## src/rtl/write_forward_buffer.sv

```systemverilog
// History of the last DEPTH committed writes; returns the newest write matching
// the in-flight lookup address one cycle later, for the forwarding correction stage.
module write_forward_buffer #(
    parameter int DATA_WIDTH     = 4,
    parameter int KEY_WIDTH      = 2,
    parameter int HASH_ADR_WIDTH = 2,
    parameter int DEPTH          = 2
) (
    input  logic                         clk,
    input  logic                         reset,
    input  logic                         clk_en,
    input  logic                         flush_i,
    input  logic                         wr_en_i,
    input  logic [HASH_ADR_WIDTH-1:0]    wr_adr_i,
    input  logic [KEY_WIDTH-1:0]         wr_key_i,
    input  logic [DATA_WIDTH-1:0]        wr_data_i,
    input  logic                         wr_valid_i,
    input  logic                         lk_en_i,
    input  logic [HASH_ADR_WIDTH-1:0]    lk_adr_i,
    output logic [HASH_ADR_WIDTH-1:0]    forward_hash_adr_o,
    output logic [KEY_WIDTH-1:0]         forward_key_o,
    output logic [DATA_WIDTH-1:0]        forward_data_o,
    output logic                         forward_valid_o,
    output logic                         forward_updated_mem_o,
    output logic [$clog2(DEPTH+1)-1:0]   occupancy_o
);

    localparam int OCC_W = $clog2(DEPTH+1);
    localparam logic [OCC_W-1:0] OCC_MAX = OCC_W'(DEPTH);

    // Entry 0 is the newest write.
    logic [DEPTH-1:0]                     r_vld;
    logic [HASH_ADR_WIDTH-1:0]            r_adr   [DEPTH];
    logic [KEY_WIDTH-1:0]                 r_key   [DEPTH];
    logic [DATA_WIDTH-1:0]                r_data  [DEPTH];
    logic [DEPTH-1:0]                     r_valid;
    logic [OCC_W-1:0]                     r_occ;

    logic [HASH_ADR_WIDTH-1:0]            r_fwd_adr;
    logic [KEY_WIDTH-1:0]                 r_fwd_key;
    logic [DATA_WIDTH-1:0]                r_fwd_data;
    logic                                 r_fwd_valid;
    logic                                 r_fwd_hit;

    logic                                 w_hit;
    logic [KEY_WIDTH-1:0]                 w_key;
    logic [DATA_WIDTH-1:0]                w_data;
    logic                                 w_valid;

    // Scan oldest to newest so later (higher-priority) matches overwrite earlier ones.
    always_comb begin
        w_hit   = 1'b0;
        w_key   = '0;
        w_data  = '0;
        w_valid = 1'b0;
        for (int unsigned i = 0; i < DEPTH; i++) begin
            if (r_vld[DEPTH-1-i] && (r_adr[DEPTH-1-i] == lk_adr_i)) begin
                w_hit   = 1'b1;
                w_key   = r_key[DEPTH-1-i];
                w_data  = r_data[DEPTH-1-i];
                w_valid = r_valid[DEPTH-1-i];
            end
        end
        if (wr_en_i && (wr_adr_i == lk_adr_i)) begin
            w_hit   = 1'b1;
            w_key   = wr_key_i;
            w_data  = wr_data_i;
            w_valid = wr_valid_i;
        end
        if (!lk_en_i) begin
            w_hit   = 1'b0;
            w_key   = '0;
            w_data  = '0;
            w_valid = 1'b0;
        end
    end

    always_ff @(posedge clk or negedge reset) begin
        if (!reset) begin
            r_vld   <= '0;
            r_valid <= '0;
            r_occ   <= '0;
            for (int unsigned i = 0; i < DEPTH; i++) begin
                r_adr[i]  <= '0;
                r_key[i]  <= '0;
                r_data[i] <= '0;
            end
        end else if (clk_en) begin
            if (flush_i) begin
                r_vld <= '0;
                r_occ <= '0;
            end else if (wr_en_i) begin
                for (int unsigned i = 1; i < DEPTH; i++) begin
                    r_vld[i]   <= r_vld[i-1];
                    r_adr[i]   <= r_adr[i-1];
                    r_key[i]   <= r_key[i-1];
                    r_data[i]  <= r_data[i-1];
                    r_valid[i] <= r_valid[i-1];
                end
                r_vld[0]   <= 1'b1;
                r_adr[0]   <= wr_adr_i;
                r_key[0]   <= wr_key_i;
                r_data[0]  <= wr_data_i;
                r_valid[0] <= wr_valid_i;
                if (r_occ != OCC_MAX)
                    r_occ <= r_occ + 1'b1;
            end
        end
    end

    always_ff @(posedge clk or negedge reset) begin
        if (!reset) begin
            r_fwd_adr   <= '0;
            r_fwd_key   <= '0;
            r_fwd_data  <= '0;
            r_fwd_valid <= 1'b0;
            r_fwd_hit   <= 1'b0;
        end else if (clk_en) begin
            r_fwd_adr   <= lk_adr_i;
            r_fwd_key   <= w_key;
            r_fwd_data  <= w_data;
            r_fwd_valid <= w_valid;
            r_fwd_hit   <= w_hit;
        end
    end

    assign forward_hash_adr_o    = r_fwd_adr;
    assign forward_key_o         = r_fwd_key;
    assign forward_data_o        = r_fwd_data;
    assign forward_valid_o       = r_fwd_valid;
    assign forward_updated_mem_o = r_fwd_hit;
    assign occupancy_o           = r_occ;

endmodule

```

## config.mk

```make
export PLATFORM = asap7
export DESIGN_NAME = write_forward_buffer
export DESIGN_NICKNAME = d
export VERILOG_FILES = /design/src/rtl/write_forward_buffer.sv
export SDC_FILE = /design/constraint.sdc
export NUM_CORES = 1
export LEC_CHECK = 0
export BUFFER_PORTS_ARGS = -buffer_cell BUFx4_ASAP7_75t_R
export CELL_PAD_IN_SITES_DETAIL_PLACEMENT = 1
export CELL_PAD_IN_SITES_GLOBAL_PLACEMENT = 2
export CORE_ASPECT_RATIO = 1.4
export CORE_UTILIZATION = 35
export CORNER = BC
export DETAILED_ROUTE_END_ITERATION = 10
export PLACE_DENSITY_LB_ADDON = 0.12
export SLEW_MARGIN = 20
export SYNTH_ARGS = -nofsm -noshare
export SYNTH_HDL_FRONTEND = slang
export SYNTH_SLANG_ARGS = --single-unit
export TNS_END_PERCENT = 30
```

## constraint.sdc

```tcl
# times in ps, capacitances in fF
create_clock -name clk -period 160 [get_ports clk]
set_clock_uncertainty 20 [all_clocks]
set_input_delay 32 -clock clk [delete_from_list [all_inputs] [get_ports clk]]
set_output_delay 32 -clock clk [all_outputs]
set_load 10 [all_outputs]
```

# ---- Word-level counts from Yosys, hierarchy flattened
# Index checks and enable logic that the tools add are counted.
dict set report op_classes {
  n_addsub 1
  eq_ne 4
  mux 21
  bitwise 1
  reduce_logical 8
}
# operator n
set ops {}
lappend ops {{2-to-1 mux 2 bit} 9}
lappend ops {{2-to-1 mux 4 bit} 4}
lappend ops {{2-to-1 mux 1 bit} 8}
lappend ops {{equality test 2 bit} 3}
lappend ops {{AND reduction 3 bit} 2}
lappend ops {{nonzero test 2 bit} 2}
lappend ops {{logical AND 1 bit} 3}
lappend ops {{adder 2 x 1 -> 2 bit (second input constant)} 1}
lappend ops {{!= test 2 bit (second input constant)} 1}
lappend ops {{AND reduction 2 bit} 1}
lappend ops {{inverter 1 bit} 1}
dict set report totals {
  ff_bits 32
  in_bits 17
  output_inout_bits 12
  elab_cells 49
}

# ---- Longest topological paths before layout
# Gate-level depths: netlist of run 1.
dict set report depth {
  word_depth 6
  mapped_depth 6
  mapped_depth_nobuf 4
}

# ---- Worst setup path after synthesis of run 1
# Ideal clock, no wire load.
dict set report synth_path {
  kind {register to register}
  startpoint {register r_adr[3] (netlist bit)}
  endpoint {register r_fwd_valid, in the netlist forward_valid_o}
  setup_time_ps 15.6
  arrival_ps 143.7
  t_required_ps 124.4
  setup_slack_ps -19.4
  path_stages_with_launch 5
  n_path_buf 0
  period_less_slack_ps 179.4
  cell_sequence {DFFASRHQNx1 -> XNOR2x2 -> OR4x1 -> OA211x2 -> OAI22x1}
}
dict set report synth_between {
  elab_chain_cells 5
}
# element line_no
set synth_lines {}
lappend synth_lines {{start: declaration} 33} ;# logic [HASH_ADR_WIDTH-1:0] r_adr [DEPTH];
lappend synth_lines {{start signal: indexed assignment} 95} ;# r_adr[i] <= r_adr[i-1];
lappend synth_lines {{equality test 2 bit} 57} ;# if (r_vld[DEPTH-1-i] && (r_adr[DEPTH-1-i] == lk_adr_i)) begin
lappend synth_lines {{logical AND 1 bit} 57}
lappend synth_lines {{2-to-1 mux 1 bit} 57}
lappend synth_lines {{2-to-1 mux 1 bit} 64} ;# if (wr_en_i && (wr_adr_i == lk_adr_i)) begin
lappend synth_lines {{2-to-1 mux 1 bit} 70} ;# if (!lk_en_i) begin
lappend synth_lines {{end signal: assignment} 122} ;# r_fwd_valid <= w_valid;
lappend synth_lines {{end: declaration} 42} ;# logic r_fwd_valid;
# Every way passes these cells.
# A chain may end at the register's enable or synchronous reset.

# ---- Final worst setup path of run 1
dict set report layout_path {
  startpoint {register r_adr[2] (netlist bit)}
  endpoint {register r_fwd_key[1], in the netlist forward_key_o[1]}
}
dict set report layout_between {
  elab_chain_cells 5
}
# element line_no
set layout_lines {}
lappend layout_lines {{equality test 2 bit} 57}
lappend layout_lines {{logical AND 1 bit} 57}
lappend layout_lines {{2-to-1 mux 2 bit} 57}
lappend layout_lines {{2-to-1 mux 2 bit} 64}
lappend layout_lines {{2-to-1 mux 2 bit} 70}
lappend layout_lines {{end signal: assignment} 120} ;# r_fwd_key <= w_key;
lappend layout_lines {{end: declaration} 40} ;# logic [KEY_WIDTH-1:0] r_fwd_key;
# Every way passes these cells.

==> results.tsv, run 1 <==
stage	metric	value	unit
layout	seq_area	12.1	um^2
run_status	status	finished with violations	
placed_design	place_ws	-28.2	ps
worst_setup_path	critPathMaxStageDelay	48	ps
clock_network	clock_latency	38	ps
placed_design	dpl.hpwl	405	um
placed_design	dp_cells	297	
worst_setup_path	startpoint	r_adr[2]$_DFFE_PN0P_	
drt	drc	0	
synth	ys_types	26	
floorplan	row_count	36	
flow_run	maxCapViolCount	0	
synth	synth_fa_ha_area_share	0	%
layout	area_growth	40.5	%
floorplan	core	68.2	um^2
sta	setup_viol	20	
drt	m4_length	39	um
power	clkPwrFrac	28.7	%
worst_setup_path	r2r_slack	-24	ps
clock_network	numCtsBuffers	5	
worst_setup_path	path_max_fanout	9	
drt	drt_wl_total	542	um
sta	tightest_slew	103	ps
synth	ys_ff_latch	32	
synth	async_flop_share	100	%
layout	fin_util	50.7	%
worst_hold_path	hold_class	primary input to flop	
clock_network	tritoncts	done	
drt	wl_per_cell	1.67	um
sta	fmax	5.42	GHz
worst_setup_path	cpMaxStageDelayCell	DFFASRHQNx1	
layout	stdcell_area	34.6	um^2
clock_network	clk_path_buf_depth	2	
layout	nFillCells	483	
worst_setup_path	cp.buffers_inverters	0	
clock_network	htree_levels	2	
drt	detailroute.wirelength.m3	298	um
synth	synth_comb_area_leader	compound AO/OA/AOI/OAI gates	
power	p_comb_share	34.0	%
clock_network	clock_sinks	32	
synth	synth_common_cells	DFFASRHQNx1 (32), INVx1 (15), AO21x1 (14), OR4x1 (14), NOR2x1 (13)	
worst_setup_path	r2r-start	r_adr[2]$_DFFE_PN0P_	
synth	synth-simple-area-share	17.6	%
sta	hold_viol	0	
sta	fin_setup_tns	-296	ps
sta	rsz0062_at_grt	yes	
synth	avgSynthCellArea	0.155	um^2
synth	synth_xor_area_share	3.91	%
synth	yosysMostFrequentCell	DFFASRHQNx1	
run_status	violations	setup timing	
placed_design	port_buffers	28	
worst_setup_path	crit_cells	4	
placed_design	placed_area	31.7	um^2
layout	fin_cells	324	
floorplan	die_w	9.09	um
power	ir_worst_vdd	5870	uV
floorplan	start_util	36.1	%
synth	synth_compound_area_share	22.6	%
worst_setup_path	path_delay_family	flip-flops	
synth	yosysTopAreaCell	DFFASRHQNx1	
clock_network	ctsRootBufferMaster	BUFx2	
worst_setup_path	end_kind	flop	
synth	ys_seq_area_share	49.3	%
drt	drt-initial-drc-count	30	
synth	synth_top_area_share	49.3	%
layout	antenna_cells	0	
worst_setup_path	r2r-end	forward_key_o[1]$_DFFE_PN0P_	
synth	synth_top_flop_cell	DFFASRHQNx1	
drt	dr_total_vias	1797	
sta	period_needed	184	ps
floorplan	die_h	11.9	um
global_route	grt_max_degree	33	
drt	vias_per_cell	5.55	
drt	ant_nets	0	
synth	ys_warn_count	1	
global_route	overflow	0	
power	p_int	0.600	mW
drt	first_pass_iters	2	
floorplan	die_area	108	um^2
worst_setup_path	critPathLaunchType	flop	
power	p_sw	0.315	mW
sta	relSlewSlack	67.7	%
layout	multi_input_area	10.8	um^2
sta	min_period_over_period	115	%
floorplan	io_pins	29	
power	seqPwrFrac	37.4	%
global_route	grt_util_all_layers	6.77	%
worst_setup_path	required	165	ps
power	p_leak	17.5	nW
clock_network	postCtsSetupRepairBufs	0	
worst_setup_path	path_cells	XNOR2x2 -> OR4x1 -> OA211x2 -> OAI22x1	
synth	syn_inst	159	
power	powerDensity	26500	nW/um^2
layout	layout-drive-gt1-share	39.3	%
layout	finalNetCount	268	
synth	syn_area	24.6	um^2
worst_setup_path	worstPathArrival	189	ps
worst_setup_path	ff2ff_path_depth	4	
synth	synth_area_leaders	DFFASRHQNx1 (49%), OR4x1 (5.8%), AO21x1 (5.0%), OAI22x1 (4.7%), AOI21x1 (4.7%)	
placed_design	place_congestion	0.508	
drt	wirelength_m2	192	um
worst_setup_path	path_class	flop to flop	
clock_network	clkTransAtPathRegs	23	ps
sta	slew_violations	0	
global_route	grt_pass1_vias	1854	
power	swShare	34.4	%
sta	postLayoutSetupSlackWorst	-24.5	ps
global_route	grt_pass1_wl	894	um
worst_setup_path	endpoint	forward_key_o[1]$_DFFE_PN0P_	
[through the flow]
step / hold WS, ps / total power, mW
2_1_floorplan: -4.90 / 0.550
3_3_place_gp: 18.5 / 0.634
3_5_place_dp: 18.9 / 0.639
4_1_cts: 0.258 / 0.917
5_1_grt: 0.637 / 0.944
6_report: 2.90 / 0.915
[worst min-delay path by stage]
stage                                         end  slack [ps]                     startpoint  depth (start not counted)
finish                       r_adr[2]$_DFFE_PN0P_           3                    wr_adr_i[0]                          3
global route                r_data[7]$_DFFE_PN0P_         0.6                   wr_data_i[3]                          3
CTS                 forward_data_o[1]$_DFFE_PN0P_         0.3                         clk_en                          3
detailed placement  forward_data_o[3]$_DFFE_PN0P_          19  forward_data_o[3]$_DFFE_PN0P_                          1
global placement    forward_data_o[1]$_DFFE_PN0P_          18  forward_data_o[1]$_DFFE_PN0P_                          1
floorplan           forward_data_o[0]$_DFFE_PN0P_          -5                          reset                          0
[logic make-up (layout without fill, tap and decap cells)]
group,count (synthesis),after routing
AOI/OAI and AO/OA,49,49
xor gates and xnor gates,6,6
buffers and inverters,25,87
DFF,32,32
other,1,32
and+or+nand+nor,46,46
[final cells by class]
cell class	count	area share, %
inverters	15	1.94
repair buffers	64	18.6
well taps	72	6.07
clock buffers	8	2.91
multi-input cells	101	31.4
tie cells	32	4.05
flip-flops and latches	32	35.1
[sequential cells by signal, summed over array words and instances (netlist names)]
name	count
forward_key_o	2
forward_valid_o	1
r_adr	4
r_vld	2
r_key	4
occupancy_o	2
r_data	8
forward_data_o	4
forward_hash_adr_o	2
r_valid	2
forward_updated_mem_o	1
[tightest hold or removal path, cell delays in order]
cell	delay, ps
BUFx4	16
BUFx2	13
AO21x1	14
[power by group through the flow]
stage	clock network, mW	registers (mW)	logic (mW)
2_1_floorplan	0	0.343	0.207
4_1_cts	0.265	0.342	0.310
5_1_grt	0.275	0.345	0.324
3_3_place_gp	0	0.348	0.286
3_5_place_dp	0	0.350	0.289
6_report	0.262	0.342	0.311
[cell usage in the layout (no fill, tap or decap), drive strengths merged]
| cell | netlist | final |
|---|---|---|
| BUF | 10 | 72 |
| TIEHI | 1 | 32 |
| NOR2 | 13 | 13 |
| DFFASRHQN | 32 | 32 |
| NAND2 | 1 | 1 |
| INV | 15 | 15 |
| AND2 | 10 | 10 |
| AND4 | 1 | 1 |
| AOI22 | 1 | 1 |
| XNOR2 | 4 | 4 |
| AOI21 | 10 | 10 |
| OR2 | 1 | 1 |
| OA21 | 1 | 1 |
| OA211 | 7 | 7 |
| NOR3 | 1 | 1 |
| XOR2 | 2 | 2 |
| AND3 | 1 | 1 |
| OAI21 | 8 | 8 |
| AO21 | 14 | 14 |
| OAI22 | 8 | 8 |
| OR3 | 4 | 4 |
| OR4 | 14 | 14 |
[what timing repair did]
item,CTS,global route
hold buffers,15,4
resized for setup,25,0
setup endpoints to repair,20,20
endpoints found under the hold margin,52,5
[metal layers]
| metal | vias to the layer above | part of all wire [%] | global-route usage (%) |
|---|---|---|---|
| M1 | 703 | - | - |
| M2 | 1014 | 35 | 13.4 |
| M3 | 65 | 55 | 15.1 |
| M4 | 15 | 7.2 | 2.33 |
| M5 | 0 | 2.0 | 1.96 |
| M6 | 0 | 0 | 0 |
| M7 | - | 0 | 0 |
Power figures use the tool's default switching activity.
==> run 2, diff against run 1 <==
REMOVE_ABC_BUFFERS = 1   (was not set)
==> run 2 against run 1 <==
  * The run still ends with setup timing unresolved
  * Critical path depth did not move
  * Maximum frequency barely moved
  * Sequential share of layout area up 0.21 points
  * Flip-flop and latch count unchanged
  * Setup slack got worse by 0.071 ps
  * Worst hold slack gained 0.72 ps
  * Clock power decreased by 29%
  * Via count rose by 0.67%
  * Non-clock buffer count did not move
  * Final cell count stayed put
  * Combinational power rose by 5%
  * Sequential power about the same
  * Critical path type unchanged
  * Critical endpoint is now forward_data_o[2]$_DFFE_PN0P_
==> results.tsv, run 2 (synthesized netlist as in run 1, its figures left out) <==
stage	metric	value	unit	change
run_status	status	finished with violations		
run_status	violations	setup timing		
worst_setup_path	cpMaxStageDelayCell	DFFASRHQNx1		
layout	nFillCells	462		-4.3%
sta	relSlewSlack	64.0	%	-3.7 points
worst_setup_path	ff2ff_path_depth	4		unchanged
drt	drc	0		unchanged
clock_network	clock_latency	37	ps	about the same
worst_setup_path	end_kind	flop		
drt	drt_wl_total	561	um	+3.5%
power	ir_worst_vdd	4170	uV	-29%
layout	largest_reg_flops	8		unchanged
drt	detailroute.wirelength.m3	314	um	+5.4%
sta	min_period_over_period	115	%	about the same
power	swShare	36.4	%	+2.0 points
flow_run	maxCapViolCount	0		unchanged
global_route	grt_max_degree	33		unchanged
drt	first_pass_iters	2		unchanged
floorplan	die_h	11.9	um	unchanged
floorplan	start_util	36.1	%	unchanged
worst_setup_path	critPathLaunchType	flop		
worst_setup_path	endpoint	forward_data_o[2]$_DFFE_PN0P_		
power	p_int	0.540	mW	-10%
power	p_leak	17.3	nW	-0.99%
drt	wirelength_m2	191	um	-0.52%
worst_setup_path	path_delay_family	flip-flops		
sta	period_needed	185	ps	+0.0707 ps
drt	drt-initial-drc-count	20		-33%
clock_network	clock_sinks	32		unchanged
clock_network	clk_path_buf_depth	2		unchanged
worst_setup_path	cp.buffers_inverters	0		unchanged
power	seqPwrFrac	39.8	%	+2.4 points
worst_setup_path	crit_cells	4		unchanged
floorplan	io_pins	29		unchanged
worst_setup_path	r2r_slack	-25	ps	about the same
drt	wl_per_cell	1.73	um	+3.5%
power	powerDensity	24700	nW/um^2	-6.5%
layout	finalNetCount	268		unchanged
drt	dr_total_vias	1809		+0.67%
worst_hold_path	hold_start	wr_valid_i		
worst_setup_path	r2r-end	forward_data_o[2]$_DFFE_PN0P_		
drt	ant_nets	0		unchanged
power	clkPwrFrac	21.9	%	-6.8 points
global_route	grt_pass1_wl	923	um	+3.2%
floorplan	core	68.2	um^2	unchanged
placed_design	dpl.hpwl	424	um	+4.6%
worst_setup_path	path_max_fanout	9		unchanged
floorplan	die_area	108	um^2	unchanged
worst_setup_path	required	163	ps	about the same
worst_setup_path	r2r-start	r_adr[2]$_DFFE_PN0P_		
worst_setup_path	path_class	flop to flop		
sta	setup_viol	20		unchanged
power	p_comb_share	38.3	%	+4.3 points
clock_network	numCtsBuffers	5		unchanged
placed_design	place_ws	-26.4	ps	+1.82 ps
global_route	grt_pass1_vias	1940		+4.6%
layout	regMostFlops	r_data		
sta	rsz0062_at_grt	yes		
layout	area_growth	39.7	%	
placed_design	port_buffers	28		unchanged
power	p_sw	0.310	mW	-1.6%
worst_hold_path	hold_class	primary input to flop		
global_route	grt_util_all_layers	6.95	%	+0.18 points
sta	postLayoutSetupSlackWorst	-24.5	ps	-0.0707 ps
worst_setup_path	critPathMaxStageDelay	47	ps	about the same
layout	multi_input_area	10.8	um^2	unchanged
clock_network	clkTransAtPathRegs	22	ps	about the same
global_route	overflow	0		unchanged
drt	m4_length	36	um	-7.7%
floorplan	die_w	9.09	um	unchanged
drt	vias_per_cell	5.58		+0.67%
clock_network	ctsRootBufferMaster	BUFx2		
sta	fin_setup_tns	-269	ps	+26.9 ps
sta	hold_viol	0		unchanged
sta	tightest_slew	115	ps	+11.8 ps
clock_network	tritoncts	done		
worst_setup_path	path_cells	XNOR2x2 -> OR4x1 -> OA211x2 -> OAI22x1		
worst_setup_path	worstPathArrival	188	ps	about the same
placed_design	place_congestion	0.529		+4.3%
clock_network	htree_levels	2		unchanged
sta	fmax	5.42	GHz	about the same
sta	slew_violations	0		unchanged
worst_setup_path	startpoint	r_adr[2]$_DFFE_PN0P_		
layout	layout-drive-gt1-share	39.3	%	unchanged
layout	final_cell_mix	DFFASRHQNx1 (32), TIEHIx1 (32), BUFx2 (22), BUFx3 (17)		
layout	antenna_cells	0		unchanged
layout	seq_area	12.1	um^2	unchanged
floorplan	row_count	36		unchanged
## run 2: changes by cell type in the layout (fill, tap and decap cells not counted)
cell	previous run	this run
BUFx2	24	22
BUFx3	14	17
BUFx12	2	0
BUFx6f	15	16
## run 2: worst min path at each step
stage                                         to  slack [ps]  cells after the start
2_1_floorplan      forward_data_o[0]$_DFFE_PN0P_          -5                      0
3_3_place_gp        forward_key_o[0]$_DFFE_PN0P_          19                      1
3_5_place_dp        forward_key_o[0]$_DFFE_PN0P_          19                      1
4_1_cts        forward_updated_mem_o$_DFFE_PN0P_           3                      3
5_1_grt                   r_valid[0]$_DFFE_PN0P_           2                      3
6_report                  r_valid[0]$_DFFE_PN0P_           4                      3
## run 2: worst min-delay path, cell delays in order
cell,delay (ps)
BUFx2,10
BUFx4,18
AO21x1,15
## run 2: routing by layer
| metal | share of wire [%] | vias to the layer above | GRT usage (%) |
|---|---|---|---|
| M1 | - | 703 | - |
| M4 | 6.4 | 18 | 2.05 |
| M5 | 3.0 | 0 | 2.20 |
| M7 | 0 | - | 0 |
| M3 | 56 | 69 | 15.9 |
| M2 | 34 | 1019 | 13.4 |
| M6 | 0 | 0 | 0 |
## run 2: power by group through the flow
stage               Sequential (mW)  Combinational [mW]  Clock, mW
floorplan                     0.348               0.190          0
global placement              0.346               0.299          0
detailed placement            0.347               0.303          0
CTS                           0.340               0.326      0.190
global route                  0.342               0.338      0.199
finish                        0.339               0.325      0.186
## run 2: timing repair
item | CTS | global route
resized for setup | 25 | 0
hold endpoints to repair | 52 | 0
hold buffers | 15 | 0
endpoints found under the setup margin | 20 | 20
setup buffers | 1 | 0
pin swaps | 2 | 1
## run 2: area by class of cell
class	instances	area share, %
Tie cell	32	4.07
Inverter	15	1.95
Multi-Input combinational cell	101	31.6
Tap cell	72	6.11
Clock buffer	8	1.99
Timing Repair Buffer	64	19.0
Sequential cell	32	35.3
## run 2: through the flow
stage | area (um^2) | util (%) | instances | hold WS (ps) | power (mW)
finish | 34.4 | 50.4 | 324 | 3.61 | 0.850
global route | 34.4 | 50.4 | 324 | 1.85 | 0.879
CTS | 34.4 | 50.4 | 324 | 2.67 | 0.856
detailed placement | 32.0 | 46.9 | 300 | 18.9 | 0.650
global placement | 32.0 | 46.9 | 300 | 18.6 | 0.644
floorplan | 25.0 | - | 180 | -4.90 | 0.538
==> run 3, diff against run 2 <==
CORE_UTILIZATION = 42   (was 35)
clock period = 220 ps   (was 160 ps; I/O delays follow)
==> run 3 against run 2 <==
  * Cell area fell by 9.7%
  * The run now ends clean
  * Highest routed layer unchanged
  * Sequential share of layout area rose by 3.8 points
  * Die area fell by 14%
==> results.tsv, run 3 (synthesized netlist as in run 1, its figures left out) <==
stage	metric	value	unit	change
layout	finalNetCount	238		-11%
worst_setup_path	startpoint	occupancy_o[0]$_DFFE_PN0P_		
worst_setup_path	path_max_fanout	3		-6
worst_setup_path	cpMaxStageDelayCell	DFFASRHQNx1		
power	p_int	0.362	mW	-33%
floorplan	die_h	11.1	um	-7.3%
clock_network	ctsResizeCount	0		-100%
drt	detailroute.wirelength.m3	286	um	-8.9%
worst_hold_path	hold_class	primary input to flop		
worst_hold_path	holdPathEnd	r_data[5]$_DFFE_PN0P_		
worst_setup_path	critPathMaxStageDelay	51	ps	+3 ps
global_route	overflow	0		unchanged
global_route	grt_util_all_layers	7.32	%	+0.37 points
clock_network	clkTransAtPathRegs	22	ps	about the same
placed_design	port_buffers	28		unchanged
sta	hold_viol	0		unchanged
worst_setup_path	r2r_slack	27	ps	+52 ps
floorplan	die_w	8.47	um	-6.8%
power	ir_worst_vdd	2680	uV	-36%
power	seqPwrFrac	43.8	%	+4.0 points
worst_setup_path	critPathLaunchType	flop		
drt	drc	0		unchanged
clock_network	tritoncts	done		
drt	m4_length	27	um	-25%
layout	area_growth	26.1	%	
floorplan	row_count	33		-8.3%
drt	wirelength_m2	177	um	-7.3%
power	p_leak	14.1	nW	-19%
power	swShare	37.4	%	+0.94 points
worst_setup_path	r2r-start	r_adr[3]$_DFFE_PN0P_		
flow_run	maxCapViolCount	0		unchanged
sta	slew_violations	0		unchanged
global_route	grt_max_degree	33		unchanged
sta	period_needed	195	ps	
layout	antenna_cells	0		unchanged
sta	tightest_slew	72.8	ps	-42.4 ps
worst_setup_path	required	156	ps	-7 ps
sta	holdWs	4.14	ps	+0.526 ps
sta	fin_setup_tns	0	ps	+269 ps
drt	dr_total_vias	1734		-4.1%
clock_network	clock_sinks	32		unchanged
floorplan	io_pins	29		unchanged
worst_setup_path	end_kind	primary output		
drt	first_pass_iters	4		+2
drt	drt_wl_total	516	um	-8.0%
placed_design	dpl.hpwl	382	um	-9.7%
drt	wl_per_cell	1.79	um	+3.5%
layout	final_cell_mix	DFFASRHQNx1 (32), TIEHIx1 (32), BUFx4 (28), INVx1 (15)		
worst_setup_path	path_cells	INVx1 -> BUFx4		
placed_design	dp_cells	277		-7.7%
drt	vias_per_cell	6.02		+7.8%
sta	min_period_over_period	88.7	%	
layout	seq_area	12.1	um^2	unchanged
layout	fin_cells	288		-11%
drt	ant_nets	0		unchanged
global_route	grt_pass1_vias	1765		-9.0%
clock_network	clk_path_buf_depth	2		unchanged
worst_setup_path	r2r-end	forward_key_o[1]$_DFFE_PN0P_		
placed_design	place_congestion	0.504		-4.8%
worst_setup_path	ff2ff_path_depth	4		unchanged
global_route	grt_pass1_wl	845	um	-8.5%
clock_network	numCtsBuffers	5		unchanged
layout	multi_input_area	10.8	um^2	unchanged
floorplan	die_area	93.6	um^2	-14%
sta	rsz0062_at_grt	no		
layout	layout-drive-gt1-share	30.6	%	-8.7 points
run_status	status	completed		
worst_setup_path	cp.buffers_inverters	2		+2
drt	drt-initial-drc-count	17		-15%
clock_network	htree_levels	2		unchanged
worst_hold_path	hold_depth	2		-1
power	clkPwrFrac	23.5	%	+1.6 points
floorplan	start_util	43.0	%	+6.9 points
layout	regMostFlops	r_data		
sta	fmax	5.12	GHz	
worst_hold_path	hold_start	wr_data_i[1]		
sta	setup_viol	0		-100%
sta	relSlewSlack	77.3	%	+13 points
layout	largest_reg_flops	8		unchanged
clock_network	ctsRootBufferMaster	BUFx2		
worst_setup_path	path_delay_family	flip-flops		
worst_setup_path	path_class	flop to primary output		
clock_network	clock_latency	37	ps	about the same
worst_setup_path	worstPathArrival	131	ps	-57 ps
layout	nFillCells	423		-8.4%
power	p_comb_share	32.6	%	-5.7 points
floorplan	core	57.3	um^2	-16%
power	p_sw	0.216	mW	-30%
power	powerDensity	18600	nW/um^2	-25%
==> run 3: cell count changes in the layout (fill, tap and decap cells not counted), sizes merged <==
| cell | previous run | this run |
|---|---|---|
| BUF | 72 | 42 |
==> run 3: final cells by class <==
class / instances / area share [%]
clock buffers: 8 / 2.21
flip-flops and latches: 32 / 39.1
repair buffers: 34 / 10.9
inverters: 15 / 2.11
tie cells: 32 / 4.51
well taps: 66 / 6.20
multi-input cells: 101 / 34.9
==> run 3: worst reg2reg max path, delay by kind of cell, from the launching register on <==
| family | cells | stage delay, ps |
|---|---|---|
| DFF | 1 | 51 |
| xor gates and xnor gates | 1 | 39 |
| AOI/OAI and AO/OA | 2 | 39 |
| and+or+nand+nor | 1 | 30 |
==> run 3: routing by layer <==
layer  part of all wire (%)  vias to the layer above  global-route usage, %
M1                        -                      643                      -
M2                       34                     1017                   14.1
M3                       55                       51                   16.0
M4                      5.2                       23                   2.34
M5                      4.8                        0                   3.19
M6                        0                        0                      0
M7                        0                        -                      0
==> run 3: worst max-delay path by stage <==
stage | end | slack [ps] | cells after the start
2_1_floorplan | r_adr[0]$_DFFE_PN0P_ | 26 | 4
3_3_place_gp | forward_updated_mem_o$_DFFE_PN0P_ | 17 | 6
3_5_place_dp | forward_updated_mem_o$_DFFE_PN0P_ | 16 | 6
4_1_cts | occupancy_o[0] | 24 | 2
5_1_grt | occupancy_o[0] | 18 | 2
6_report | occupancy_o[0] | 25 | 2
==> run 3: power groups by stage <==
stage                     logic [mW]  registers (mW)  clock network [mW]
final                          0.189           0.254               0.136
after global routing           0.196           0.257               0.144
after CTS                      0.189           0.254               0.138
after detailed placement       0.187           0.260                   0
after global placement         0.186           0.258                   0
after floorplan                0.138           0.253                   0
==> run 3: repair_timing <==
item,in CTS,in global routing
setup endpoints to repair,0,0
endpoints found under the hold margin,33,0
hold buffers,3,0
setup buffers,0,0
==> run 3: through the flow <==
step           cell area (um^2)  total power [mW]  setup slack [ps]  util, %
5_1_grt                    31.0             0.597              18.1     54.2
3_5_place_dp               30.1             0.447              15.8     52.6
4_1_cts                    31.0             0.582              23.8     54.2
3_3_place_gp               30.1             0.444              17.2     52.6
6_report                   31.0             0.578              24.8     54.2
2_1_floorplan              25.0             0.391              26.2        -
